This run uses the ASAP7 PDK with modified .lib files. The gates' delay, capacitance and power values were changed, so the results differ from those of the original ASAP7. The other PDK files (.lef, .gds, wire RC) are unchanged.

### src/rtl/vending_core.sv
// vending_core: product select, coin collection, timed dispense and refund controller.
// Defining VEND_TIMEOUT_EN adds an inactivity timeout that forces a refund from COLLECT.
module vending_core #(
    parameter int N_PROD   = 5,
    parameter int VAL_W    = 8,
    parameter int HOLD_CYC = 5000000,
    parameter int TMO_CYC  = 50000000
) (
    input  logic                    clk,
    input  logic                    rst,
    input  logic [N_PROD-1:0]       p_in,
    input  logic                    sel_vld,
    input  logic [N_PROD*VAL_W-1:0] price_tbl,
    input  logic [2:0]              d_in,
    input  logic                    coin_vld,
    input  logic                    cancel,
    output logic                    pr_out,
    output logic [3:0]              pr_id,
    output logic [VAL_W-1:0]        price,
    output logic [VAL_W-1:0]        credit,
    output logic [VAL_W-1:0]        d_change,
    output logic                    chg_vld,
    output logic                    coin_rej,
    output logic                    busy
);
    typedef enum logic [1:0] {S_IDLE, S_COLLECT, S_DISPENSE, S_REFUND} state_t;

    localparam int HOLD_W = $clog2(HOLD_CYC + 1);

    state_t              r_state;
    logic [3:0]          r_pr_id;
    logic [VAL_W-1:0]    r_price;
    logic [VAL_W-1:0]    r_credit;
    logic [VAL_W-1:0]    r_sel_price;
    logic [VAL_W-1:0]    r_change;
    logic                r_chg_vld;
    logic                r_coin_rej;
    logic                r_pr_out;
    logic                r_busy;
    logic [HOLD_W-1:0]   r_hold;

    logic                w_sel_onehot;
    logic [3:0]          w_sel_idx;
    logic [VAL_W-1:0]    w_sel_price;
    logic [VAL_W-1:0]    w_coin_val;
    logic                w_coin_ok;
    logic [VAL_W:0]      w_credit_sum;
    logic                w_coin_acc;
    logic [VAL_W-1:0]    w_credit_nxt;
    logic [VAL_W-1:0]    w_price_nxt;
    logic                w_tmo_hit;

    // NOTE: every always_comb output gets a default first so no latch is inferred.
    always_comb begin
        w_sel_idx   = '0;
        w_sel_price = '0;
        for (int k = 0; k < N_PROD; k++) begin
            if (p_in[k]) begin
                w_sel_idx   = 4'(k);
                w_sel_price = price_tbl[k*VAL_W +: VAL_W];
            end
        end
    end

    assign w_sel_onehot = (p_in != '0) && ((p_in & (p_in - N_PROD'(1))) == '0);

    always_comb begin
        w_coin_val = '0;
        w_coin_ok  = 1'b1;
        case (d_in)
            3'b001:  w_coin_val = VAL_W'(25);
            3'b010:  w_coin_val = VAL_W'(50);
            3'b100:  w_coin_val = VAL_W'(75);
            default: w_coin_ok  = 1'b0;
        endcase
    end

    // The extra sum bit flags a credit that would overflow VAL_W; such coins are rejected.
    assign w_credit_sum = {1'b0, r_credit} + {1'b0, w_coin_val};
    assign w_coin_acc   = coin_vld && w_coin_ok && !w_credit_sum[VAL_W];
    assign w_credit_nxt = w_coin_acc ? w_credit_sum[VAL_W-1:0] : r_credit;
    assign w_price_nxt  = !w_coin_acc              ? r_price :
                          (r_price > w_coin_val)   ? r_price - w_coin_val : '0;

`ifdef VEND_TIMEOUT_EN
    localparam int TMO_W = $clog2(TMO_CYC + 1);
    logic [TMO_W-1:0] r_tmo;

    assign w_tmo_hit = (r_tmo == TMO_W'(TMO_CYC - 1));

    always_ff @(posedge clk or negedge rst) begin
        if (!rst) begin
            r_tmo <= '0;
        end else if (r_state != S_COLLECT || w_coin_acc) begin
            r_tmo <= '0;
        end else if (!w_tmo_hit) begin
            r_tmo <= r_tmo + TMO_W'(1);
        end
    end
`else
    // Constant false: the timer is compiled out, TMO_CYC stays referenced.
    assign w_tmo_hit = (TMO_CYC < 0);
`endif

    // NOTE: sequential state uses non-blocking assignments so all registers update together.
    always_ff @(posedge clk or negedge rst) begin
        if (!rst) begin
            r_state     <= S_IDLE;
            r_pr_id     <= '0;
            r_price     <= '0;
            r_credit    <= '0;
            r_sel_price <= '0;
            r_change    <= '0;
            r_chg_vld   <= 1'b0;
            r_coin_rej  <= 1'b0;
            r_pr_out    <= 1'b0;
            r_busy      <= 1'b0;
            r_hold      <= '0;
        end else begin
            r_chg_vld  <= 1'b0;
            r_coin_rej <= 1'b0;
            case (r_state)
                S_IDLE: begin
                    if (sel_vld && w_sel_onehot) begin
                        r_pr_id     <= w_sel_idx;
                        r_sel_price <= w_sel_price;
                        r_price     <= w_sel_price;
                        r_credit    <= '0;
                        r_busy      <= 1'b1;
                        r_state     <= S_COLLECT;
                    end
                end
                S_COLLECT: begin
                    if (cancel || (w_tmo_hit && !w_coin_acc && r_price != '0)) begin
                        r_coin_rej <= coin_vld;
                        r_change   <= r_credit;
                        r_chg_vld  <= (r_credit != '0);
                        r_state    <= S_REFUND;
                    end else begin
                        r_coin_rej <= coin_vld && !w_coin_acc;
                        r_credit   <= w_credit_nxt;
                        r_price    <= w_price_nxt;
                        if (w_price_nxt == '0) begin
                            r_change  <= w_credit_nxt - r_sel_price;
                            r_chg_vld <= (w_credit_nxt != r_sel_price);
                            r_pr_out  <= 1'b1;
                            r_hold    <= '0;
                            r_state   <= S_DISPENSE;
                        end
                    end
                end
                S_DISPENSE: begin
                    r_coin_rej <= coin_vld;
                    if (r_hold == HOLD_W'(HOLD_CYC - 1)) begin
                        r_pr_out <= 1'b0;
                        r_price  <= '0;
                        r_credit <= '0;
                        r_change <= '0;
                        r_busy   <= 1'b0;
                        r_state  <= S_IDLE;
                    end else begin
                        r_hold <= r_hold + HOLD_W'(1);
                    end
                end
                S_REFUND: begin
                    r_coin_rej <= coin_vld;
                    r_credit   <= '0;
                    r_price    <= '0;
                    r_busy     <= 1'b0;
                    r_state    <= S_IDLE;
                end
                default: begin
                    r_busy  <= 1'b0;
                    r_state <= S_IDLE;
                end
            endcase
        end
    end

    assign pr_out   = r_pr_out;
    assign pr_id    = r_pr_id;
    assign price    = r_price;
    assign credit   = r_credit;
    assign d_change = r_change;
    assign chg_vld  = r_chg_vld;
    assign coin_rej = r_coin_rej;
    assign busy     = r_busy;

endmodule

### config.mk
export PLATFORM = asap7
export DESIGN_NAME = vending_core
export DESIGN_NICKNAME = d
export VERILOG_FILES = /design/src/rtl/vending_core.sv
export SDC_FILE = /design/constraint.sdc
export NUM_CORES = 1
export LEC_CHECK = 0
export ABC_AREA = 0
export BUFFER_PORTS_ARGS = -buffer_cell BUFx4_ASAP7_75t_R
export CORE_UTILIZATION = 40
export CORNER = WC
export CTS_CLUSTER_SIZE = 40
export DETAILED_ROUTE_END_ITERATION = 6
export PLACE_DENSITY = 0.71
export SLEW_MARGIN = 20
export SYNTH_ARGS = -nofsm -noshare
export SYNTH_HDL_FRONTEND = slang
export SYNTH_SLANG_ARGS = --single-unit
export WC_NLDM_LIB_FILES = /design/modified/asap7sc7p5t_AO_RVT_SS_nldm_211120.lib /design/modified/asap7sc7p5t_INVBUF_RVT_SS_nldm_220122.lib /design/modified/asap7sc7p5t_OA_RVT_SS_nldm_211120.lib /design/modified/asap7sc7p5t_SIMPLE_RVT_SS_nldm_211120.lib /design/modified/asap7sc7p5t_SEQ_RVT_SS_nldm_220123.lib
### constraint.sdc
# times in ps, capacitances in fF
create_clock -name clk -period 820 [get_ports clk]
set_clock_uncertainty 10 [all_clocks]
set_input_delay 164 -clock clk [delete_from_list [all_inputs] [get_ports clk]]
set_output_delay 164 -clock clk [all_outputs]
set_load 10 [all_outputs]
### asap7_excerpts/config.mk
# Excerpt of asap7/config.mk
# The design's config.mk overrides what is set with ?=.
export DONT_USE_CELLS          = *x1p*_ASAP7* *xp*_ASAP7*
export DONT_USE_CELLS          += SDF* ICG*
export IO_PLACER_H             ?= M4
export IO_PLACER_V             ?= M5
export PLACE_DENSITY ?= 0.60
export MIN_ROUTING_LAYER       ?= M2
export MIN_CLK_ROUTING_LAYER   ?= M4
export MAX_ROUTING_LAYER       ?= M7
### asap7_excerpts/tech.lef
# Excerpt of asap7/lef/asap7_tech_1x_201209.lef
LAYER M1
  TYPE ROUTING ;
  DIRECTION VERTICAL ;
  PITCH 0.036 ;
  WIDTH 0.018 ;
END M1
LAYER M2
  TYPE ROUTING ;
  DIRECTION HORIZONTAL ;
  WIDTH 0.018 ;
  PITCH 0.045 0.036 ;
END M2
LAYER M3
  TYPE ROUTING ;
  DIRECTION VERTICAL ;
  PITCH 0.036 ;
  WIDTH 0.018 ;
END M3
LAYER M4
  TYPE ROUTING ;
  DIRECTION HORIZONTAL ;
  PITCH 0.048 ;
  WIDTH 0.024 ;
END M4
LAYER M5
  TYPE ROUTING ;
  DIRECTION VERTICAL ;
  PITCH 0.048 ;
  WIDTH 0.024 ;
END M5
LAYER M6
  TYPE ROUTING ;
  DIRECTION HORIZONTAL ;
  PITCH 0.064 ;
  WIDTH 0.032 ;
END M6
LAYER M7
  TYPE ROUTING ;
  DIRECTION VERTICAL ;
  PITCH 0.064 ;
  WIDTH 0.032 ;
  TYPE ROUTING ;
  DIRECTION VERTICAL ;
END M7
# Excerpt of asap7/lef/asap7sc7p5t_28_R_1x_220121a.lef
SITE asap7sc7p5t
  CLASS CORE ;
  SIZE 0.054 BY 0.270 ;
END asap7sc7p5t
### asap7_excerpts/setRC.tcl
# Excerpt of asap7/setRC.tcl
# kohm/um and fF/um, for estimates until the routed wires are extracted.
set_layer_rc -layer M2 -resistance 4.62311E-02 -capacitance 1.84542E-01
set_layer_rc -layer M3 -resistance 3.63251E-02 -capacitance 1.53955E-01
set_layer_rc -layer M4 -resistance 2.03083E-02 -capacitance 1.89434E-01
set_layer_rc -layer M5 -resistance 1.93005E-02 -capacitance 1.71593E-01
set_layer_rc -layer M6 -resistance 1.18619E-02 -capacitance 1.76146E-01
set_layer_rc -layer M7 -resistance 1.25311E-02 -capacitance 1.47030E-01
set_wire_rc -signal -resistance 3.23151E-02 -capacitance 1.73323E-01
set_wire_rc -clock -resistance 5.13971E-02 -capacitance 1.44549E-01
### asap7_excerpts/modified/cells.lib
/* modified .lib: these are not the original PDK's values */
/* An excerpt, not the whole library; the values are the modified ones that the flow read. It holds,
   for a selection of cell families, the type with the most total area after synthesis of the first
   run. Some cells of the worst setup path after synthesis of the first run are included. Delay
   tables are given for some arcs of that path, cut to the rows and columns near its slews and
   loads. Of an arc's conditions, only those that set its delay on the path are kept. The other
   tables are samples, cut to their first index points. All files have the units and conditions of
   the first. Everything else is left out. */
/* /design/modified/asap7sc7p5t_AO_RVT_SS_nldm_211120.lib (modified) */
library (asap7sc7p5t_AO_RVT_SS_nldm_211120) {
  delay_model : table_lookup;
  capacitive_load_unit (1,ff);
  leakage_power_unit : "1pW";
  time_unit : "1ps";
  voltage_unit : "1V";
  nom_voltage : 0.63;
  lu_table_template (delay_template_7x7_x1) {
    variable_1 : input_net_transition;
    variable_2 : total_output_net_capacitance;
  }
  power_lut_template (power_template_7x7_x1) {
    variable_1 : input_transition_time;
    variable_2 : total_output_net_capacitance;
  }
  cell (AO21x1_ASAP7_75t_R) {
    area : 0.08748;
    leakage_power () {
      value : 2536.96;
    }
    pin (Y) {
      direction : output;
      function : "(A1 * A2) + (B)";
      timing () {
        related_pin : "A1";
        timing_sense : positive_unate;
        timing_type : combinational;
        cell_fall (delay_template_7x7_x1) {
          index_1 ("10, 20, 40");
          index_2 ("0.72, 1.44");
          values ( \
            "20.4917, 23.5744", \
            "22.4077, 25.4536", \
            "26.3597, 29.4246" \
          );
        }
      }
      internal_power () {
        related_pin : "B";
        when : "(!A1 * !A2)";
        rise_power (power_template_7x7_x1) {
          index_1 ("5, 10, 20");
          index_2 ("0.72, 1.44");
          values ( \
            "0.0767877, 0.0793067", \
            "0.0745634, 0.0771799", \
            "0.0704738, 0.0727889" \
          );
        }
      }
    }
    pin (A1) {
      direction : input;
      capacitance : 0.473346;
      rise_capacitance : 0.473346;
      fall_capacitance : 0.466495;
    }
    pin (A2) {
      direction : input;
      capacitance : 0.485992;
      rise_capacitance : 0.485773;
      fall_capacitance : 0.485992;
    }
    pin (B) {
      direction : input;
      capacitance : 0.48681;
      rise_capacitance : 0.483314;
      fall_capacitance : 0.48681;
    }
  }
}
/* /design/modified/asap7sc7p5t_INVBUF_RVT_SS_nldm_220122.lib (modified) */
library (asap7sc7p5t_INVBUF_RVT_SS_nldm_211120) {
  lu_table_template (delay_template_7x7_x1) {
    variable_1 : input_net_transition;
    variable_2 : total_output_net_capacitance;
  }
  cell (BUFx2_ASAP7_75t_R) {
    area : 0.0729;
    leakage_power () {
      value : 4639.31;
    }
    pin (Y) {
      direction : output;
      function : "A";
    }
    pin (A) {
      direction : input;
      capacitance : 0.531825;
      rise_capacitance : 0.531825;
      fall_capacitance : 0.531694;
    }
  }
  cell (BUFx6f_ASAP7_75t_R) {
    area : 0.1458;
    pin (Y) {
      direction : output;
      function : "A";
      timing () {
        related_pin : "A";
        timing_sense : positive_unate;
        timing_type : combinational;
        cell_fall (delay_template_7x7_x1) {
          index_1 ("5, 10, 20, 40");
          index_2 ("2.88, 5.76, 11.52");
          values ( \
            "17.3417, 19.8443, 24.0126", \
            "18.7406, 21.1959, 25.3278", \
            "21.3181, 23.8224, 28.0002", \
            "26.4097, 28.9312, 33.087" \
          );
        }
      }
    }
    pin (A) {
      direction : input;
      capacitance : 1.1752;
      rise_capacitance : 1.1752;
      fall_capacitance : 1.17392;
    }
  }
  cell (INVx1_ASAP7_75t_R) {
    area : 0.04374;
    leakage_power () {
      value : 1096.09;
    }
    pin (Y) {
      direction : output;
      function : "!A";
      timing () {
        related_pin : "A";
        timing_sense : negative_unate;
        timing_type : combinational;
        cell_rise (delay_template_7x7_x1) {
          index_1 ("5, 10, 20");
          index_2 ("1.44, 2.88");
          values ( \
            "13.161, 21.4908", \
            "14.7826, 23.122", \
            "18.0259, 26.384" \
          );
        }
      }
    }
    pin (A) {
      direction : input;
      capacitance : 0.520889;
      rise_capacitance : 0.520889;
      fall_capacitance : 0.520301;
    }
  }
}
/* /design/modified/asap7sc7p5t_OA_RVT_SS_nldm_211120.lib (modified) */
library (asap7sc7p5t_OA_RVT_SS_nldm_211120) {
  lu_table_template (delay_template_7x7_x1) {
    variable_1 : input_net_transition;
    variable_2 : total_output_net_capacitance;
  }
  cell (OA21x2_ASAP7_75t_R) {
    area : 0.10206;
    leakage_power () {
      value : 3269.34;
    }
    pin (Y) {
      direction : output;
      function : "(A1 * B) + (A2 * B)";
    }
    pin (A1) {
      direction : input;
      capacitance : 0.513005;
      rise_capacitance : 0.508331;
      fall_capacitance : 0.513005;
    }
    pin (A2) {
      direction : input;
      capacitance : 0.542924;
      rise_capacitance : 0.542924;
      fall_capacitance : 0.542145;
    }
    pin (B) {
      direction : input;
      capacitance : 0.531608;
      rise_capacitance : 0.531608;
      fall_capacitance : 0.525547;
    }
  }
  cell (OA31x2_ASAP7_75t_R) {
    area : 0.2187;
    pin (Y) {
      direction : output;
      function : "(A1 * B1) + (A2 * B1) + (A3 * B1)";
      timing () {
        related_pin : "A3";
        timing_sense : positive_unate;
        timing_type : combinational;
        cell_fall (delay_template_7x7_x1) {
          index_1 ("10, 20");
          index_2 ("1.44, 2.88, 5.76");
          values ( \
            "28.3358, 32.3965, 39.1024", \
            "30.055, 34.1179, 40.7334" \
          );
        }
      }
    }
    pin (A1) {
      direction : input;
      capacitance : 0.82115;
      rise_capacitance : 0.811199;
      fall_capacitance : 0.82115;
    }
    pin (A2) {
      direction : input;
      capacitance : 0.825409;
      rise_capacitance : 0.817764;
      fall_capacitance : 0.825409;
    }
    pin (A3) {
      direction : input;
      capacitance : 1.00409;
      rise_capacitance : 1.00409;
      fall_capacitance : 1.00095;
    }
    pin (B1) {
      direction : input;
      capacitance : 0.466158;
      rise_capacitance : 0.466158;
      fall_capacitance : 0.460457;
    }
  }
}
/* /design/modified/asap7sc7p5t_SIMPLE_RVT_SS_nldm_211120.lib (modified) */
library (asap7sc7p5t_SIMPLE_RVT_SS_nldm_211120) {
  lu_table_template (delay_template_7x7_x1) {
    variable_1 : input_net_transition;
    variable_2 : total_output_net_capacitance;
  }
  power_lut_template (power_template_7x7_x1) {
    variable_1 : input_transition_time;
    variable_2 : total_output_net_capacitance;
  }
  cell (AND2x2_ASAP7_75t_R) {
    area : 0.08748;
    leakage_power () {
      value : 3884.55;
    }
    pin (Y) {
      direction : output;
      function : "(A * B)";
      timing () {
        related_pin : "A";
        timing_sense : positive_unate;
        timing_type : combinational;
        cell_rise (delay_template_7x7_x1) {
          index_1 ("20, 40");
          index_2 ("1.44, 2.88, 5.76");
          values ( \
            "31.7345, 37.2816, 47.0909", \
            "36.5057, 41.9838, 51.7862" \
          );
        }
      }
      internal_power () {
        related_pin : "B";
        rise_power (power_template_7x7_x1) {
          index_1 ("5, 10, 20");
          index_2 ("1.44, 2.88");
          values ( \
            "0.168006, 0.175327", \
            "0.165952, 0.172787", \
            "0.161655, 0.167986" \
          );
        }
      }
    }
    pin (A) {
      direction : input;
      capacitance : 0.460921;
      rise_capacitance : 0.460921;
      fall_capacitance : 0.450269;
    }
    pin (B) {
      direction : input;
      capacitance : 0.5051;
      rise_capacitance : 0.504585;
      fall_capacitance : 0.5051;
    }
  }
  cell (FAx1_ASAP7_75t_R) {
    area : 0.20412;
    leakage_power () {
      value : 3621.33;
    }
    pin (CON) {
      direction : output;
      function : "(!A * !B) + (!A * !CI) + (!B * !CI)";
      timing () {
        related_pin : "B";
        timing_sense : negative_unate;
        timing_type : combinational;
        when : "(!A * CI)";
        cell_rise (delay_template_7x7_x1) {
          index_1 ("20, 40, 80");
          index_2 ("2.88, 5.76");
          values ( \
            "56.7664, 89.3596", \
            "61.8636, 94.6497", \
            "73.0336, 105.651" \
          );
        }
      }
    }
    pin (SN) {
      direction : output;
      function : "(A * B * !CI) + (A * !B * CI) + (!A * B * CI) + (!A * !B * !CI)";
    }
    pin (A) {
      direction : input;
      capacitance : 1.56372;
      rise_capacitance : 1.56372;
      fall_capacitance : 1.56065;
    }
    pin (B) {
      direction : input;
      capacitance : 1.71099;
      rise_capacitance : 1.71004;
      fall_capacitance : 1.71099;
    }
    pin (CI) {
      direction : input;
      capacitance : 1.29837;
      rise_capacitance : 1.29409;
      fall_capacitance : 1.29837;
    }
  }
  cell (NAND2x1_ASAP7_75t_R) {
    area : 0.08748;
    leakage_power () {
      value : 1784.83;
    }
    pin (Y) {
      direction : output;
      function : "(!A) + (!B)";
    }
    pin (A) {
      direction : input;
      capacitance : 0.749168;
      rise_capacitance : 0.749168;
      fall_capacitance : 0.72286;
    }
    pin (B) {
      direction : input;
      capacitance : 0.7488;
      rise_capacitance : 0.748725;
      fall_capacitance : 0.7488;
    }
  }
  cell (NAND2x2_ASAP7_75t_R) {
    area : 0.1458;
    pin (Y) {
      direction : output;
      function : "(!A) + (!B)";
      timing () {
        related_pin : "B";
        timing_sense : negative_unate;
        timing_type : combinational;
        cell_rise (delay_template_7x7_x1) {
          index_1 ("10, 20, 40");
          index_2 ("2.88, 5.76, 11.52");
          values ( \
            "21.2986, 31.7089, 52.4038", \
            "24.9706, 35.6262, 56.3729", \
            "32.831, 43.8281, 64.4576" \
          );
        }
      }
    }
    pin (A) {
      direction : input;
      capacitance : 1.45089;
      rise_capacitance : 1.45089;
      fall_capacitance : 1.40157;
    }
    pin (B) {
      direction : input;
      capacitance : 1.54787;
      rise_capacitance : 1.54787;
      fall_capacitance : 1.546;
    }
  }
  cell (NOR2x1_ASAP7_75t_R) {
    area : 0.08748;
    leakage_power () {
      value : 3151.39;
    }
    pin (Y) {
      direction : output;
      function : "(!A * !B)";
      timing () {
        related_pin : "A";
        timing_sense : negative_unate;
        timing_type : combinational;
        cell_rise (delay_template_7x7_x1) {
          index_1 ("5, 10, 20");
          index_2 ("0.72, 1.44");
          values ( \
            "15.6181, 20.8262", \
            "17.446, 22.6928", \
            "20.6105, 25.8964" \
          );
        }
      }
    }
    pin (A) {
      direction : input;
      capacitance : 0.921401;
      rise_capacitance : 0.89483;
      fall_capacitance : 0.921401;
    }
    pin (B) {
      direction : input;
      capacitance : 0.936541;
      rise_capacitance : 0.936541;
      fall_capacitance : 0.934852;
    }
  }
  cell (OR3x1_ASAP7_75t_R) {
    area : 0.08748;
    leakage_power () {
      value : 2259.27;
    }
    pin (Y) {
      direction : output;
      function : "(A) + (B) + (C)";
      timing () {
        related_pin : "C";
        timing_sense : positive_unate;
        timing_type : combinational;
        cell_fall (delay_template_7x7_x1) {
          index_1 ("5, 10, 20");
          index_2 ("2.88, 5.76, 11.52");
          values ( \
            "38.0752, 48.2975, 67.1847", \
            "38.8484, 49.0709, 67.9576", \
            "40.1539, 50.3712, 69.2696" \
          );
        }
      }
    }
    pin (A) {
      direction : input;
      capacitance : 0.543687;
      rise_capacitance : 0.543687;
      fall_capacitance : 0.542955;
    }
    pin (B) {
      direction : input;
      capacitance : 0.505794;
      rise_capacitance : 0.499266;
      fall_capacitance : 0.505794;
    }
    pin (C) {
      direction : input;
      capacitance : 0.50631;
      rise_capacitance : 0.497465;
      fall_capacitance : 0.50631;
    }
  }
  cell (TIEHIx1_ASAP7_75t_R) {
    area : 0.04374;
    leakage_power () {
      value : 1.64764;
    }
    pin (H) {
      direction : output;
      function : "1";
    }
  }
  cell (XNOR2x1_ASAP7_75t_R) {
    area : 0.17496;
    pin (Y) {
      direction : output;
      function : "(A * B) + (!A * !B)";
      timing () {
        related_pin : "B";
        timing_sense : positive_unate;
        timing_type : combinational;
        when : "A";
        cell_rise (delay_template_7x7_x1) {
          index_1 ("20, 40");
          index_2 ("0.72, 1.44");
          values ( \
            "20.9229, 23.0641", \
            "24.1006, 26.2185" \
          );
        }
      }
    }
    pin (A) {
      direction : input;
      capacitance : 1.29558;
      rise_capacitance : 1.28447;
      fall_capacitance : 1.29558;
    }
    pin (B) {
      direction : input;
      capacitance : 1.30379;
      rise_capacitance : 1.29843;
      fall_capacitance : 1.30379;
    }
  }
  cell (XNOR2x2_ASAP7_75t_R) {
    area : 0.16038;
    leakage_power () {
      value : 7183.11;
    }
    pin (Y) {
      direction : output;
      function : "(A * B) + (!A * !B)";
    }
    pin (A) {
      direction : input;
      capacitance : 0.839038;
      rise_capacitance : 0.838281;
      fall_capacitance : 0.839038;
    }
    pin (B) {
      direction : input;
      capacitance : 0.798676;
      rise_capacitance : 0.798676;
      fall_capacitance : 0.719493;
    }
  }
}
/* /design/modified/asap7sc7p5t_SEQ_RVT_SS_nldm_220123.lib (modified) */
library (asap7sc7p5t_SEQ_RVT_SS_nldm_220123) {
  lu_table_template (delay_template_7x7) {
    variable_1 : input_net_transition;
    variable_2 : total_output_net_capacitance;
  }
  power_lut_template (passive_power_template_7x1) {
    variable_1 : input_transition_time;
  }
  cell (DFFASRHQNx1_ASAP7_75t_R) {
    area : 0.37908;
    leakage_power () {
      value : 6206.8;
    }
    pin (QN) {
      direction : output;
      function : "IQN";
      timing () {
        related_pin : "CLK";
        timing_sense : non_unate;
        timing_type : rising_edge;
        cell_rise (delay_template_7x7) {
          index_1 ("5, 10, 20");
          index_2 ("0.72, 1.44, 2.88");
          values ( \
            "83.7063, 92.7315, 107.697", \
            "85.7509, 94.7924, 109.754", \
            "89.8783, 98.9284, 113.892" \
          );
        }
      }
    }
    pin (CLK) {
      direction : input;
      capacitance : 0.403603;
      rise_capacitance : 0.403603;
      fall_capacitance : 0.403058;
      internal_power () {
        when : "(!D * !RESETN * !SETN * !QN)";
        rise_power (passive_power_template_7x1) {
          index_1 ("5, 10");
          values ( \
            "0.165569, 0.164343" \
          );
        }
      }
    }
    pin (D) {
      direction : input;
      capacitance : 0.490864;
      rise_capacitance : 0.490864;
      fall_capacitance : 0.485174;
    }
    pin (RESETN) {
      direction : input;
      capacitance : 0.654743;
      rise_capacitance : 0.654743;
      fall_capacitance : 0.651991;
    }
    pin (SETN) {
      direction : input;
      capacitance : 0.954561;
      rise_capacitance : 0.954561;
      fall_capacitance : 0.954087;
    }
    ff (IQN,IQNN) {
      clear : "!SETN";
      clocked_on : "CLK";
      next_state : "!D";
      preset : "!RESETN";
    }
  }
}
(results with the modified .lib)
# ---- The excerpt's cells in the synthesized netlist of the first run
# cell_type count area_um2
set synth_cells_by_type {}
lappend synth_cells_by_type {DFFASRHQNx1 64 24.261}
lappend synth_cells_by_type {AO21x1 41 3.587}
lappend synth_cells_by_type {AND2x2 37 3.237}
lappend synth_cells_by_type {XNOR2x2 20 3.208}
lappend synth_cells_by_type {OR3x1 31 2.712}
lappend synth_cells_by_type {INVx1 57 2.493}
lappend synth_cells_by_type {OA21x2 24 2.449}
lappend synth_cells_by_type {NAND2x1 23 2.012}
lappend synth_cells_by_type {NOR2x1 20 1.750}
lappend synth_cells_by_type {OA31x2 8 1.750}
lappend synth_cells_by_type {BUFx2 23 1.677}
lappend synth_cells_by_type {FAx1 5 1.021}
lappend synth_cells_by_type {BUFx6f 6 0.875}
lappend synth_cells_by_type {XNOR2x1 5 0.875}
lappend synth_cells_by_type {NAND2x2 2 0.292}
lappend synth_cells_by_type {TIEHIx1 1 0.044}
lappend synth_cells_by_type {{types not in the excerpt (33)} 209 24.946}
lappend synth_cells_by_type {{all cells} 576 77.187}

# ---- Cell delays on the worst setup path before layout of the first run
# No wires, ideal clock.
dict set report synth_path_start {
  kind {input-to-reg}
  input_arrival_ps 164.0
}
# cell_type pins edges in_slew_ps load_cap_fF arc_delay_ps
set synth_path_arcs {}
lappend synth_path_arcs {BUFx6f {A to Y} {fall to fall} 0.0 8.18 20.3}
lappend synth_path_arcs {BUFx6f {A to Y} {fall to fall} 15.5 5.57 22.5}
lappend synth_path_arcs {OR3x1 {C to Y} {fall to fall} 12.4 4.32 44.3}
lappend synth_path_arcs {NAND2x2 {B to Y} {fall to rise} 35.2 3.76 34.2}
lappend synth_path_arcs {INVx1 {A to Y} {rise to fall} 44.7 1.71 23.6}
lappend synth_path_arcs {FAx1 {B to CON} {fall to rise} 25.0 2.91 58.4}
lappend synth_path_arcs {AO32x1 {B1 to Y} {rise to rise} 103.6 1.87 45.2}
lappend synth_path_arcs {AND2x2 {A to Y} {rise to rise} 26.0 2.00 35.3}
lappend synth_path_arcs {OAI21x1 {B to Y} {rise to fall} 22.0 3.15 20.9}
lappend synth_path_arcs {AO21x1 {A1 to Y} {fall to fall} 28.3 0.32 22.3}
lappend synth_path_arcs {AO22x1 {A1 to Y} {fall to fall} 7.7 1.66 29.6}
lappend synth_path_arcs {INVx1 {A to Y} {fall to rise} 19.2 2.51 24.0}
lappend synth_path_arcs {FAx1 {B to CON} {rise to fall} 36.1 1.77 37.6}
lappend synth_path_arcs {AND2x2 {B to Y} {fall to fall} 48.1 1.00 40.9}
lappend synth_path_arcs {OA31x2 {A3 to Y} {fall to fall} 15.0 1.20 28.5}
lappend synth_path_arcs {OA211x2 {C to Y} {fall to fall} 14.5 0.92 42.1}
lappend synth_path_arcs {NOR2x1 {A to Y} {fall to rise} 16.4 1.30 23.7}
lappend synth_path_arcs {XNOR2x1 {B to Y} {rise to rise} 29.6 0.41 21.5}
lappend synth_path_arcs {AO221x1 {B2 to Y} {rise to rise} 13.5 0.62 22.9}
lappend synth_path_arcs {BUFx3 {A to Y} {rise to rise} 14.4 0.49 16.7}
dict set report synth_capture {
  t_arrival_ps 778.5
  t_required_ps 774.3
  path_slack_ps -4.2
}

(results with the modified .lib)
==> summary.md, run 1 <==
| Metric | Value |
|---|---|
| Nets@finish | 771 |
| Setup-failing EPs final | 0 |
| CTS buffer count | 9 |
| FMAX | 1330 MHz |
| CP Capture Type | flip-flop |
| DP Area | 89.4 sq um |
| Syn. warnings | 1 |
| Switching Fraction | 38.2% |
| Final min period | 751 ps |
| Post-synth cell types | 49 |
| Number of diodes | 0 |
| Worst path cell trace | BUFx4 -> XOR2x1 -> AND3x1 -> INVx1 -> FAx1 -> AO32x1 -> AND2x2 -> OAI21x1 -> AO21x1 -> AO22x1 -> INVx1 -> FAx1 -> AND2x2 -> OA31x2 -> OA211x2 -> NOR2x1 -> XNOR2x1 -> AO221x1 |
| Crit path kind | in -> reg |
| Combinational share of power | 34.7% |
| Clk root buf | BUFx4 |
| Core box area | 190 sq um |
| Post-synthesis sequential area ratio | 31.4% |
| Wire per inst | 2.19 um |
| Peak supply drop | 582 uV |
| Via density | 7.48 |
| Pin count of the biggest net entering global routing | 65 |
| # clock sinks | 64 |
| GRT M4 Usage | 3.88% |
| Share of cells above drive strength 1 | 38.2% |
| Fin. max-slew vios | 0 |
| Run status | finished clean |
| Area of the die | 253 sq um |
| Syn Inst Count | 576 |
| Slowest stage delay, CP | 51 ps |
| Final Cell Area | 91.1 sq um |
| Ports | 85 |
| DRC | 0 |
| Worst path required time | 841 ps |
| Period utilisation layout | 91.6% |
| Clk slew on worst S/H paths | 24 ps |
| Post-DRT Antenna Nets | 0 |
| Detail Placement HPWL | 1420 um |
| Worst Hold Class | reg -> reg |
| CP max stage cell | FAx1 |
| CTS tree | built |
| Max-Cap Viols | 0 |
| Starting DRC count in detailed routing | 182 |
| Die W | 15.9 um |
| LEAKAGE | 1900 nW |
| Switching power | 0.0000509 W |
| Crit path launch | d_in[2] |
| DIE HEIGHT | 15.9 um |
| Post-synthesis sequential element count | 64 |
| Site Rows | 51 |
| RSZ-0062 raised after global routing | no |
| Most used DFF post-synth | DFFASRHQNx1 |
| Share of synthesized registers carrying an async set or reset | 100% |
| Worst Setup Start Kind | input port |
| Syn Std Cell Area | 77.2 sq um |
| Hold_ws | 84.3 ps |
| Htree depth | 3 |
| Vias | 6131 |
| Synthesized area per cell | 0.134 sq um |
| Total grt overflow | 0 |
| Setup TNS | 0 ps |
| GRT M2 Usage | 21.0% |
| Crit-path leading delay family | compound AO/OA/AOI/OAI gates |
| Worst path buffer plus inverter count | 3 |
| Maximum root-to-sink buffer count | 2 |
| Hold Path Origin | busy$_DFFE_PN0P_ |
| Layout area overhead | 18.0% |
| Post CTS Setup Buffer Count | 0 |
| Post-Route WL | 1800 um |
| CTS resizes | 0 |
| CP max FO | 16 |
| Reg2Reg Launch Point | credit[0]$_DFFE_PN0P_ |
| Buffers on Ports | 83 |
| Worst-Margin Slew | 174 ps |
| Worst Path Arrival | 773 ps |
| Starting Density | 40.5% |
| Max-slew headroom | 45.6% |
| Worst-Skew Late Latency | 67 ps |
| Global routing M3 resource utilization | 16.6% |
| Clk pwr share | 37.1% |
| Busiest grt layer | M2 |
| DRT Pass-1 Iters | 4 |
| Global-route usage over all layers | 8.82% |
| Fin. Hold Viols | 0 |
| GPL Wtd Cong | 0.599 |
| Number of global-route vias before repair | 5586 |
| Pint | 0.0000804 W |
| Flop pwr share | 28.2% |
| Pwr/cell area | 1460 nW/um^2 |
| First-pass GRT wire length | 2850 um |
| Post-CTS Hold Fix Bufs | 0 |
-- cell usage after synthesis (3+ instances only) --
| cell | number | share of area, % |
|---|---|---|
| DFFASRHQNx1 | 64 | 31 |
| INVx1 | 57 | 3.2 |
| AO21x1 | 41 | 4.6 |
| AND2x2 | 37 | 4.2 |
| AND3x1 | 34 | 3.9 |
| OR3x1 | 31 | 3.5 |
| OA21x2 | 24 | 3.2 |
| BUFx2 | 23 | 2.2 |
| NAND2x1 | 23 | 2.6 |
| OAI21x1 | 21 | 3.2 |
| NOR2x1 | 20 | 2.3 |
| XNOR2x2 | 20 | 4.2 |
| AO221x1 | 19 | 3.6 |
| OA211x2 | 19 | 2.9 |
| OR2x2 | 13 | 1.5 |
| AND4x1 | 11 | 1.5 |
| AO22x1 | 11 | 1.9 |
| AOI21x1 | 9 | 1.4 |
| INVx2 | 9 | 0.68 |
| OA31x2 | 8 | 2.3 |
| XOR2x2 | 7 | 1.5 |
| AO32x1 | 6 | 0.91 |
| BUFx6f | 6 | 1.1 |
| OR4x1 | 6 | 0.79 |
| FAx1 | 5 | 1.3 |
| MAJx2 | 5 | 0.85 |
| XNOR2x1 | 5 | 1.1 |
| AO31x2 | 4 | 1.2 |
| BUFx3 | 4 | 0.45 |
| OR5x1 | 4 | 0.60 |
| AOI211x1 | 3 | 0.68 |
| OA221x2 | 3 | 0.91 |
| OAI22x1 | 3 | 0.57 |
-- tightest hold or removal path, delay by kind of cell (launching register included) --
family / cells / cell delay, ps
flip-flops: 1 / 86
buffers and inverters: 1 / 15
AO/OA/AOI/OAI: 1 / 21
-- cell families after synthesis --
group / after synthesis / synth area share [%]
flip-flops: 64 / 31.4
other: 2 / 0.113
AO/OA/AOI/OAI: 179 / 28.8
buffers and inverters: 100 / 7.78
AND/OR/NAND/NOR: 188 / 22.7
adder cells (fa/ha/maj): 10 / 2.17
XOR/XNOR: 33 / 6.97
-- sequential cells by signal (all words and copies together), names as in the netlist --
signal / flops
busy: 1
r_hold: 23
r_state: 2
coin_rej: 1
pr_id: 3
r_sel_price: 8
credit: 8
chg_vld: 1
pr_out: 1
d_change: 8
price: 8
-- final timing paths --
kind,end,slack [ps],cells past startpoint
max,d_change[6]$_DFFE_PN0P_,69,18
min,busy$_DFFE_PN0P_,84,2
max reg2reg,d_change[6]$_DFFE_PN0P_,84,17
min reg2reg,busy$_DFFE_PN0P_,84,2
max in group asynchronous,price[2]$_DFFE_PN0P_,645,1
min in group asynchronous,r_hold[7]$_DFFE_PN0P_,103,1
-- layout make-up --
type                       instances  area [sq um]
clock buffer                      11          1.30
clock inverter                     5         0.365
fill                             937          99.2
inverter                          67          3.11
multi-input combinational        410          46.8
sequential                        64          24.3
tap                              102          2.97
tie                               65          2.84
timing repair buffer              96          9.43
-- power by group through the flow --
stage | Sequential (W) | Combinational [W] | Clock (W)
floorplan | 0.0000379 | 0.0000359 | 0
global placement | 0.0000383 | 0.0000455 | 0
detailed placement | 0.0000384 | 0.0000459 | 0
CTS | 0.0000375 | 0.0000461 | 0.0000499
global route | 0.0000376 | 0.0000482 | 0.0000529
finish | 0.0000375 | 0.0000463 | 0.0000494
-- through the flow --
| stage | util (%) | setup WS (ps) | total power, W | instances |
|---|---|---|---|---|
| 2_1_floorplan | - | 2.28 | 0.0000738 | 639 |
| 3_3_place_gp | 47.0 | 17.2 | 0.0000839 | 804 |
| 3_5_place_dp | 47.0 | 4.24 | 0.0000843 | 804 |
| 4_1_cts | 47.9 | 73.2 | 0.000134 | 820 |
| 5_1_grt | 47.9 | 52.7 | 0.000139 | 820 |
| 6_report | 47.9 | 68.6 | 0.000133 | 820 |
-- placed cells by master, fill, tap and decap left out, drive strengths merged, types with 25 or more instances in the layout --
| cell type | synthesis | layout |
|---|---|---|
| DFFASRHQN | 64 | 64 |
| XNOR2 | 25 | 25 |
| TIEHI | 1 | 64 |
| INV | 67 | 72 |
| OR3 | 31 | 31 |
| BUF | 33 | 107 |
| AND3 | 35 | 35 |
| AO21 | 42 | 42 |
| NAND2 | 25 | 25 |
| AND2 | 38 | 38 |
-- metal layers --
metal | vias up | share of wire [%] | wire length [um]
M6 | 0 | 0 | 0
M1 | 2239 | - | -
M2 | 3372 | 37 | 664
M4 | 47 | 14 | 252
M7 | - | 0 | 0
M5 | 0 | 2.2 | 39
M3 | 473 | 47 | 838
Power figures use the tool's default switching activity.
==> run 2, diff against run 1 <==
Settings changed: RECOVER_POWER set to 100.
(results with the modified .lib)
==> run 2 against run 1 <==
  * Count of clock-buffer cells in the layout unchanged
  * Sequential share of layout area increased by 0.32 points
  * Global-route usage unchanged
  * Utilization decreased by 0.57 points
  * First-iteration DRC count shrank 9.3%
  * Hold slack improved by 0.19 ps
  * Sequential cell count is the same
  * Register-to-register slack got worse by 11 ps
  * Cell area fell by 1.2%
  * Largest power group unchanged
==> summary.md, run 2 (synthesis gave the netlist of run 1 again) <==
| Metric | Value |
|---|---|
| Run status | finished clean (unchanged) |
| Worst Hold Class | reg -> reg (unchanged) |
| Pin count of the biggest net entering global routing | 65 (unchanged) |
| Clk root buf | BUFx4 (unchanged) |
| Max-slew headroom | 1.08% (was 45.6%) |
| Share of cells above drive strength 1 | 37.2% (was 38.2%) |
| Htree depth | 3 (unchanged) |
| Worst path cell trace | BUFx2 -> NOR2x1 -> NAND2x2 -> NAND2x2 -> FAx1 -> INVx1 -> NAND2x1 -> OA21x2 -> NOR2x1 -> FAx1 -> XNOR2x2 -> XNOR2x2 -> NAND2x1 -> OA21x2 -> OA31x2 -> NOR2x1 -> OAI21x1 -> AND2x2 -> AO222x2 (was BUFx4 -> XOR2x1 -> AND3x1 -> INVx1 -> FAx1 -> AO32x1 -> AND2x2 -> OAI21x1 -> AO21x1 -> AO22x1 -> INVx1 -> FAx1 -> AND2x2 -> OA31x2 -> OA211x2 -> NOR2x1 -> XNOR2x1 -> AO221x1) |
| Layout area overhead | 16.6% (was 18.0%) |
| CTS resizes | 0 (unchanged) |
| GRT M4 Usage | 3.88% (unchanged) |
| Fin. Hold Viols | 0 (unchanged) |
| Die W | 15.9 um (unchanged) |
| Buffers on Ports | 83 (unchanged) |
| Max-Cap Viols | 0 (unchanged) |
| CP Capture Type | flip-flop (unchanged) |
| First-pass GRT wire length | 2850 um (unchanged) |
| Ports | 85 (unchanged) |
| Worst Path Arrival | 789 ps (was 773 ps) |
| Via density | 7.43 (was 7.48) |
| LEAKAGE | 1780 nW (was 1900 nW) |
| Post CTS Setup Buffer Count | 0 (unchanged) |
| Worst Setup Start Kind | input port (unchanged) |
| GRT M2 Usage | 21.0% (unchanged) |
| Vias | 6092 (was 6131) |
| Detail Placement HPWL | 1420 um (unchanged) |
| Period utilisation layout | 93.7% (was 91.6%) |
| Number of global-route vias before repair | 5586 (unchanged) |
| DRC | 0 (unchanged) |
| Post-DRT Antenna Nets | 0 (unchanged) |
| Wire per inst | 2.19 um (unchanged) |
| FMAX | 1300 MHz (was 1330 MHz) |
| # clock sinks | 64 (unchanged) |
| Total grt overflow | 0 (unchanged) |
| DRT Pass-1 Iters | 4 (unchanged) |
| Pwr/cell area | 1480 nW/um^2 (was 1460 nW/um^2) |
| Commonest cells after routing, fill and taps aside | DFFASRHQNx1, TIEHIx1, BUFx4 (was BUFx4, DFFASRHQNx1, TIEHIx1) |
| Fin. max-slew vios | 0 (unchanged) |
| CP max FO | 16 (unchanged) |
| GPL Wtd Cong | 0.599 (unchanged) |
| Post-CTS Hold Fix Bufs | 0 (unchanged) |
| Setup-failing EPs final | 0 (unchanged) |
| Most common cell type on the critical path | NOR2x1 |
| CP max stage cell | AND2x2 (was FAx1) |
| Number of diodes | 0 (unchanged) |
| Slowest stage delay, CP | 49 ps (was 51 ps) |
| Number of flip-flops under the largest register name | 23 (unchanged) |
| Worst-Margin Slew | 317 ps (was 174 ps) |
| Starting DRC count in detailed routing | 165 (was 182) |
| Worst-Skew Late Latency | 67 ps (about the same) |
| Worst path required time | 841 ps (about the same) |
| Maximum root-to-sink buffer count | 2 (unchanged) |
| Setup TNS | 0 ps (unchanged) |
| Global-route usage over all layers | 8.82% (unchanged) |
| Starting Density | 40.5% (unchanged) |
| Clk slew on worst S/H paths | 24 ps (about the same) |
| Final min period | 768 ps (was 751 ps) |
| CTS tree | built (unchanged) |
| Largest reg by FF count | r_hold (unchanged) |
| Area of the die | 253 sq um (unchanged) |
| Final setup margin | 51.8 ps (was 68.6 ps) |
| Crit path kind | in -> reg (unchanged) |
| RSZ-0062 raised after global routing | no (unchanged) |
| Peak supply drop | 584 uV (was 582 uV) |
| DIE HEIGHT | 15.9 um (unchanged) |
| Post-Route WL | 1800 um (unchanged) |
| Busiest grt layer | M2 (unchanged) |
| Placement Setup Slack | 4.24 ps (unchanged) |
| Core box area | 190 sq um (unchanged) |
| CTS buffer count | 9 (unchanged) |
| Site Rows | 51 (unchanged) |
| Nets@finish | 771 (unchanged) |
| Global routing M3 resource utilization | 16.6% (unchanged) |
-- run 2: cell types whose count changed in the layout (fill, tap and decap cells not counted) --
cell     change
BUFx3        -1
BUFx4       -28
INVx2        -5
NAND3x2      -1
NOR2x2       -1
NOR2x1       +1
NAND3x1      +1
BUFx2       +29
INVx1        +5
-- run 2: worst max-delay path: cells and delay by family --
family	cells	cell delay, ps
AO/OA/AOI/OAI	5	160
XOR/XNOR	2	70
adder cells (fa/ha/maj)	2	74
buffers and inverters	2	69
AND/OR/NAND/NOR	8	247
-- run 2: metrics by stage --
stage / hold slack (ps) / total power [W] / instances / instance area [sq um] / utilization, %
floorplan: 84.1 / 0.0000738 / 639 / 79.9 / -
global placement: 85.0 / 0.0000839 / 804 / 89.4 / 47.0
detailed placement: 84.4 / 0.0000843 / 804 / 89.4 / 47.0
CTS: 84.7 / 0.000134 / 820 / 91.1 / 47.9
global route: 88.0 / 0.000138 / 820 / 90.0 / 47.3
finish: 84.5 / 0.000133 / 820 / 90.0 / 47.3
-- run 2: where the power goes --
| part | internal, W | leakage (nW) | switching [W] |
|---|---|---|---|
| Clock | 0.0000234 | 63.3 | 0.0000262 |
| Sequential | 0.0000361 | 209 | 0.00000118 |
| Combinational | 0.0000206 | 1510 | 0.0000236 |
-- run 2: layout make-up --
| type | instances | area [sq um] |
|---|---|---|
| fillers | 958 | 100 |
| multi-input cells | 410 | 46.6 |
| flip-flops and latches | 64 | 24.3 |
| repair buffers | 96 | 8.60 |
| inverters | 67 | 3.03 |
| well taps | 102 | 2.97 |
| tie cells | 65 | 2.84 |
| clock buffers | 11 | 1.30 |
| clock inverters | 5 | 0.365 |
-- run 2: routing by layer --
metal	wire length [um]	part of all wire, %
M2	650	36
M3	842	47
M4	264	15
M5	39	2.2
M6	0	0
M7	0	0
-- run 2: final timing paths --
kind	to	startpoint	slack, ps	depth (start not counted)
max in group asynchronous	price[2]$_DFFE_PN0P_	rst	589	1
hold reg to reg	busy$_DFFE_PN0P_	busy$_DFFE_PN0P_	84	2
setup reg to reg	price[1]$_DFFE_PN0P_	r_hold[14]$_DFFE_PN0P_	73	12
hold / removal	busy$_DFFE_PN0P_	busy$_DFFE_PN0P_	84	2
setup / recovery	d_change[4]$_DFFE_PN0P_	d_in[2]	52	19
min in group asynchronous	r_hold[2]$_DFFE_PN0P_	rst	138	1
==> run 3, diff against run 2 <==
Settings changed: CORE_UTILIZATION 40 to 25, PLACE_DENSITY 0.71 to 0.53.
(results with the modified .lib)
==> run 3 against run 2 <==
  * Sequential share of layout area shrank 0.40 points
  * Clock power is 8.7% higher
  * Sequential power hardly changed
  * The run now ends with max-slew violations unresolved
  * Non-clock buffer count rose by 7
  * Critical path depth fell by 1
  * Critical endpoint is now r_hold[0]$_DFFE_PN0P_
  * Global-route usage shrank 2.6 points
  * Cell area is 1.5% higher
  * Count of clock-buffer cells in the layout rose by 1
  * Maximum frequency decreased by 0.57%
  * Final cell count grew 4.0%
  * Sequential cell count unchanged
==> summary.md, run 3 (synthesis gave the netlist of run 1 again) <==
| Metric | Value |
|---|---|
| CTS tree | built (unchanged) |
| Worst path required time | 842 ps (was 841 ps) |
| Share of cells above drive strength 1 | 37.7% (was 37.2%) |
| Post-Route WL | 1960 um (was 1800 um) |
| Clk root buf | BUFx4 (unchanged) |
| Core box area | 302 sq um (was 190 sq um) |
| Failing checks | max-slew violations |
| CP max FO | 21 (was 16) |
| Site Rows | 64 (was 51) |
| Pin count of the biggest net entering global routing | 65 (unchanged) |
| Total Power | 0.000138 W (was 0.000133 W) |
| Layout area overhead | 18.4% (was 16.6%) |
| Max-slew headroom | -1.75% (was 1.08%) |
| Maximum root-to-sink buffer count | 2 (unchanged) |
| First-pass GRT wire length | 2990 um (was 2850 um) |
| Ports | 85 (unchanged) |
| Global-route usage over all layers | 6.19% (was 8.82%) |
| Worst-Margin Slew | 326 ps (was 317 ps) |
| CP Capture Type | flip-flop (unchanged) |
| DRT Pass-1 Iters | 4 (unchanged) |
| Number of diodes | 0 (unchanged) |
| Worst Path Arrival | 794 ps (was 789 ps) |
| Worst path cell trace | BUFx4 -> NOR2x1 -> NAND2x2 -> NAND2x1 -> INVx1 -> FAx1 -> AO32x1 -> AO21x1 -> AO21x1 -> AO31x2 -> BUFx2 -> OA21x2 -> OR3x1 -> OA31x2 -> OR3x1 -> BUFx2 -> AND3x1 -> AO21x1 (was BUFx2 -> NOR2x1 -> NAND2x2 -> NAND2x2 -> FAx1 -> INVx1 -> NAND2x1 -> OA21x2 -> NOR2x1 -> FAx1 -> XNOR2x2 -> XNOR2x2 -> NAND2x1 -> OA21x2 -> OA31x2 -> NOR2x1 -> OAI21x1 -> AND2x2 -> AO222x2) |
| R2R Setup Slk | 79 ps (was 73 ps) |
| # fillers | 1439 (was 958) |
| Worst-Skew Late Latency | 67 ps (about the same) |
| Largest reg by FF count | r_hold (unchanged) |
| Setup-failing EPs final | 0 (unchanged) |
| Fin. max-slew vios | 19 (was 0) |
| Post CTS Setup Buffer Count | 0 (unchanged) |
| Endpoint, Worst Hold | pr_out$_DFFE_PN0P_ (was busy$_DFFE_PN0P_) |
| CTS buffer count | 9 (unchanged) |
| Commonest non-fill, non-tap cell in the layout | BUFx4 |
| RSZ-0062 raised after global routing | no (unchanged) |
| CP max stage cell | BUFx2 (was AND2x2) |
| Starting Density | 25.5% (was 40.5%) |
| WHS Path Cells | 2 (unchanged) |
| GPL Wtd Cong | 0.554 (was 0.599) |
| Die W | 19.6 um (was 15.9 um) |
| Max-Cap Viols | 0 (unchanged) |
| Post-DRT Antenna Nets | 0 (unchanged) |
| Total grt overflow | 0 (unchanged) |
| Crit path kind | in -> reg (unchanged) |
| Clk slew on worst S/H paths | 23 ps (was 24 ps) |
| Run status | finished, violations left (was finished clean) |
| Number of flip-flops under the largest register name | 23 (unchanged) |
| CTS resizes | 0 (unchanged) |
| Detail Placement HPWL | 1530 um (was 1420 um) |
| DIE HEIGHT | 19.6 um (was 15.9 um) |
| Hold Path Origin | pr_out$_DFFE_PN0P_ (was busy$_DFFE_PN0P_) |
| Wire per inst | 2.29 um (was 2.19 um) |
| Worst Hold Class | reg -> reg (unchanged) |
| Slowest stage delay, CP | 62 ps (was 49 ps) |
| LEAKAGE | 1820 nW (was 1780 nW) |
| Post-CTS Hold Fix Bufs | 0 (unchanged) |
| Crit-path leading delay family | compound AO/OA/AOI/OAI gates (was simple AND/OR/NAND/NOR gates) |
| Pwr/cell area | 1510 nW/um^2 (was 1480 nW/um^2) |
| Htree depth | 3 (unchanged) |
| Starting DRC count in detailed routing | 188 (was 165) |
| Via density | 7.00 (was 7.43) |
| Buffers on Ports | 83 (unchanged) |
| Number of global-route vias before repair | 5299 (was 5586) |
| Vias | 5973 (was 6092) |
| Worst path buffer plus inverter count | 4 (was 2) |
| Area of the die | 383 sq um (was 253 sq um) |
| Setup TNS | 0 ps (unchanged) |
| DRC | 0 (unchanged) |
| Reg2Reg Launch Point | credit[0]$_DFFE_PN0P_ (was r_hold[14]$_DFFE_PN0P_) |
| Final min period | 773 ps (was 768 ps) |
| Nets@finish | 778 (was 771) |
| Commonest cells after routing, fill and taps aside | BUFx4, DFFASRHQNx1, TIEHIx1 (was DFFASRHQNx1, TIEHIx1, BUFx4) |
| Fin. Hold Viols | 0 (unchanged) |
| Worst Setup Start Kind | input port (unchanged) |
| Peak supply drop | 523 uV (was 584 uV) |
| FMAX | 1290 MHz (was 1300 MHz) |
| Period utilisation layout | 94.2% (was 93.7%) |
| # clock sinks | 64 (unchanged) |
| Cells on worst reg2reg path | 16 (was 12) |
| Reg2reg end | r_hold[0]$_DFFE_PN0P_ (was price[1]$_DFFE_PN0P_) |
| Most common cell type on the critical path | AO21x1 (was NOR2x1) |
==> run 3: cell count changes in the layout (fill, tap and decap cells not counted) <==
cell	change
BUFx2	+6
BUFx10	+2
AND2x2	+1
AND2x4	-1
BUFx4	+1
BUFx8	-1
INVx3	-1
NAND2x1	+1
NAND2x2	-1
==> run 3: per-stage QoR <==
step | cell area [sq um] | setup slack (ps) | instances | hold slack (ps) | utilization (%)
finish | 91.4 | 47.4 | 853 | 84.2 | 30.2
global route | 91.4 | 26.3 | 853 | 86.8 | 30.2
floorplan | 79.9 | 2.28 | 639 | 84.1 | -
global placement | 90.8 | 20.3 | 837 | 84.8 | 30.0
CTS | 92.6 | 82.8 | 853 | 84.3 | 30.6
detailed placement | 90.8 | 11.2 | 837 | 84.0 | 30.0
==> run 3: layout make-up <==
class | count | area, sq um | share of cell area, %
inverter | 67 | 3.03 | 3.32
clock inverter | 4 | 0.292 | 0.319
tie | 65 | 2.84 | 3.11
timing repair buffer | 103 | 9.14 | 10.0
tap | 128 | 3.73 | 4.09
sequential | 64 | 24.3 | 26.6
multi-input combinational | 410 | 46.5 | 50.9
clock buffer | 12 | 1.53 | 1.68
==> run 3: worst reg2reg max path, stage by stage (launching register included) <==
cell	delay (ps)
DFFASRHQNx1	107
INVx1	51
AND3x1	55
INVx1	22
FAx1	52
AO32x1	44
AO21x1	26
AO21x1	28
AO31x2	27
BUFx2	40
OA21x2	34
OR3x1	17
OA31x2	31
OR3x1	34
BUFx2	63
AND3x1	52
AO21x1	16
==> run 3: metal layers <==
layer  vias to the layer above  track usage [%]  wire length [um]
M1                        2254                -                 -
M2                        3331             15.4               851
M3                         359             11.0               854
M4                          29             2.32               207
M5                           0             1.68                43
M6                           0                0                 0
M7                           -                0                 0
==> run 3: how the worst max path moves through the flow <==
stage                           from                      end  slack [ps]  cells past startpoint
3_5_place_dp                 d_in[2]  d_change[6]$_DFFE_PN0P_          11                     19
6_report                     d_in[2]    r_hold[0]$_DFFE_PN0P_          47                     18
2_1_floorplan                d_in[0]  d_change[6]$_DFFE_PN0P_           2                     20
5_1_grt                      d_in[2]    r_hold[0]$_DFFE_PN0P_          26                     18
4_1_cts        credit[0]$_DFFE_PN0P_  d_change[6]$_DFFE_PN0P_          83                     17
3_3_place_gp                 d_in[2]  d_change[6]$_DFFE_PN0P_          20                     19
==> run 3: where the power goes <==
group	total, W	switching [W]	internal, W
Clock	0.0000539	0.0000263	0.0000275
Combinational	0.0000461	0.0000238	0.0000208
Sequential	0.0000375	0.00000121	0.0000361
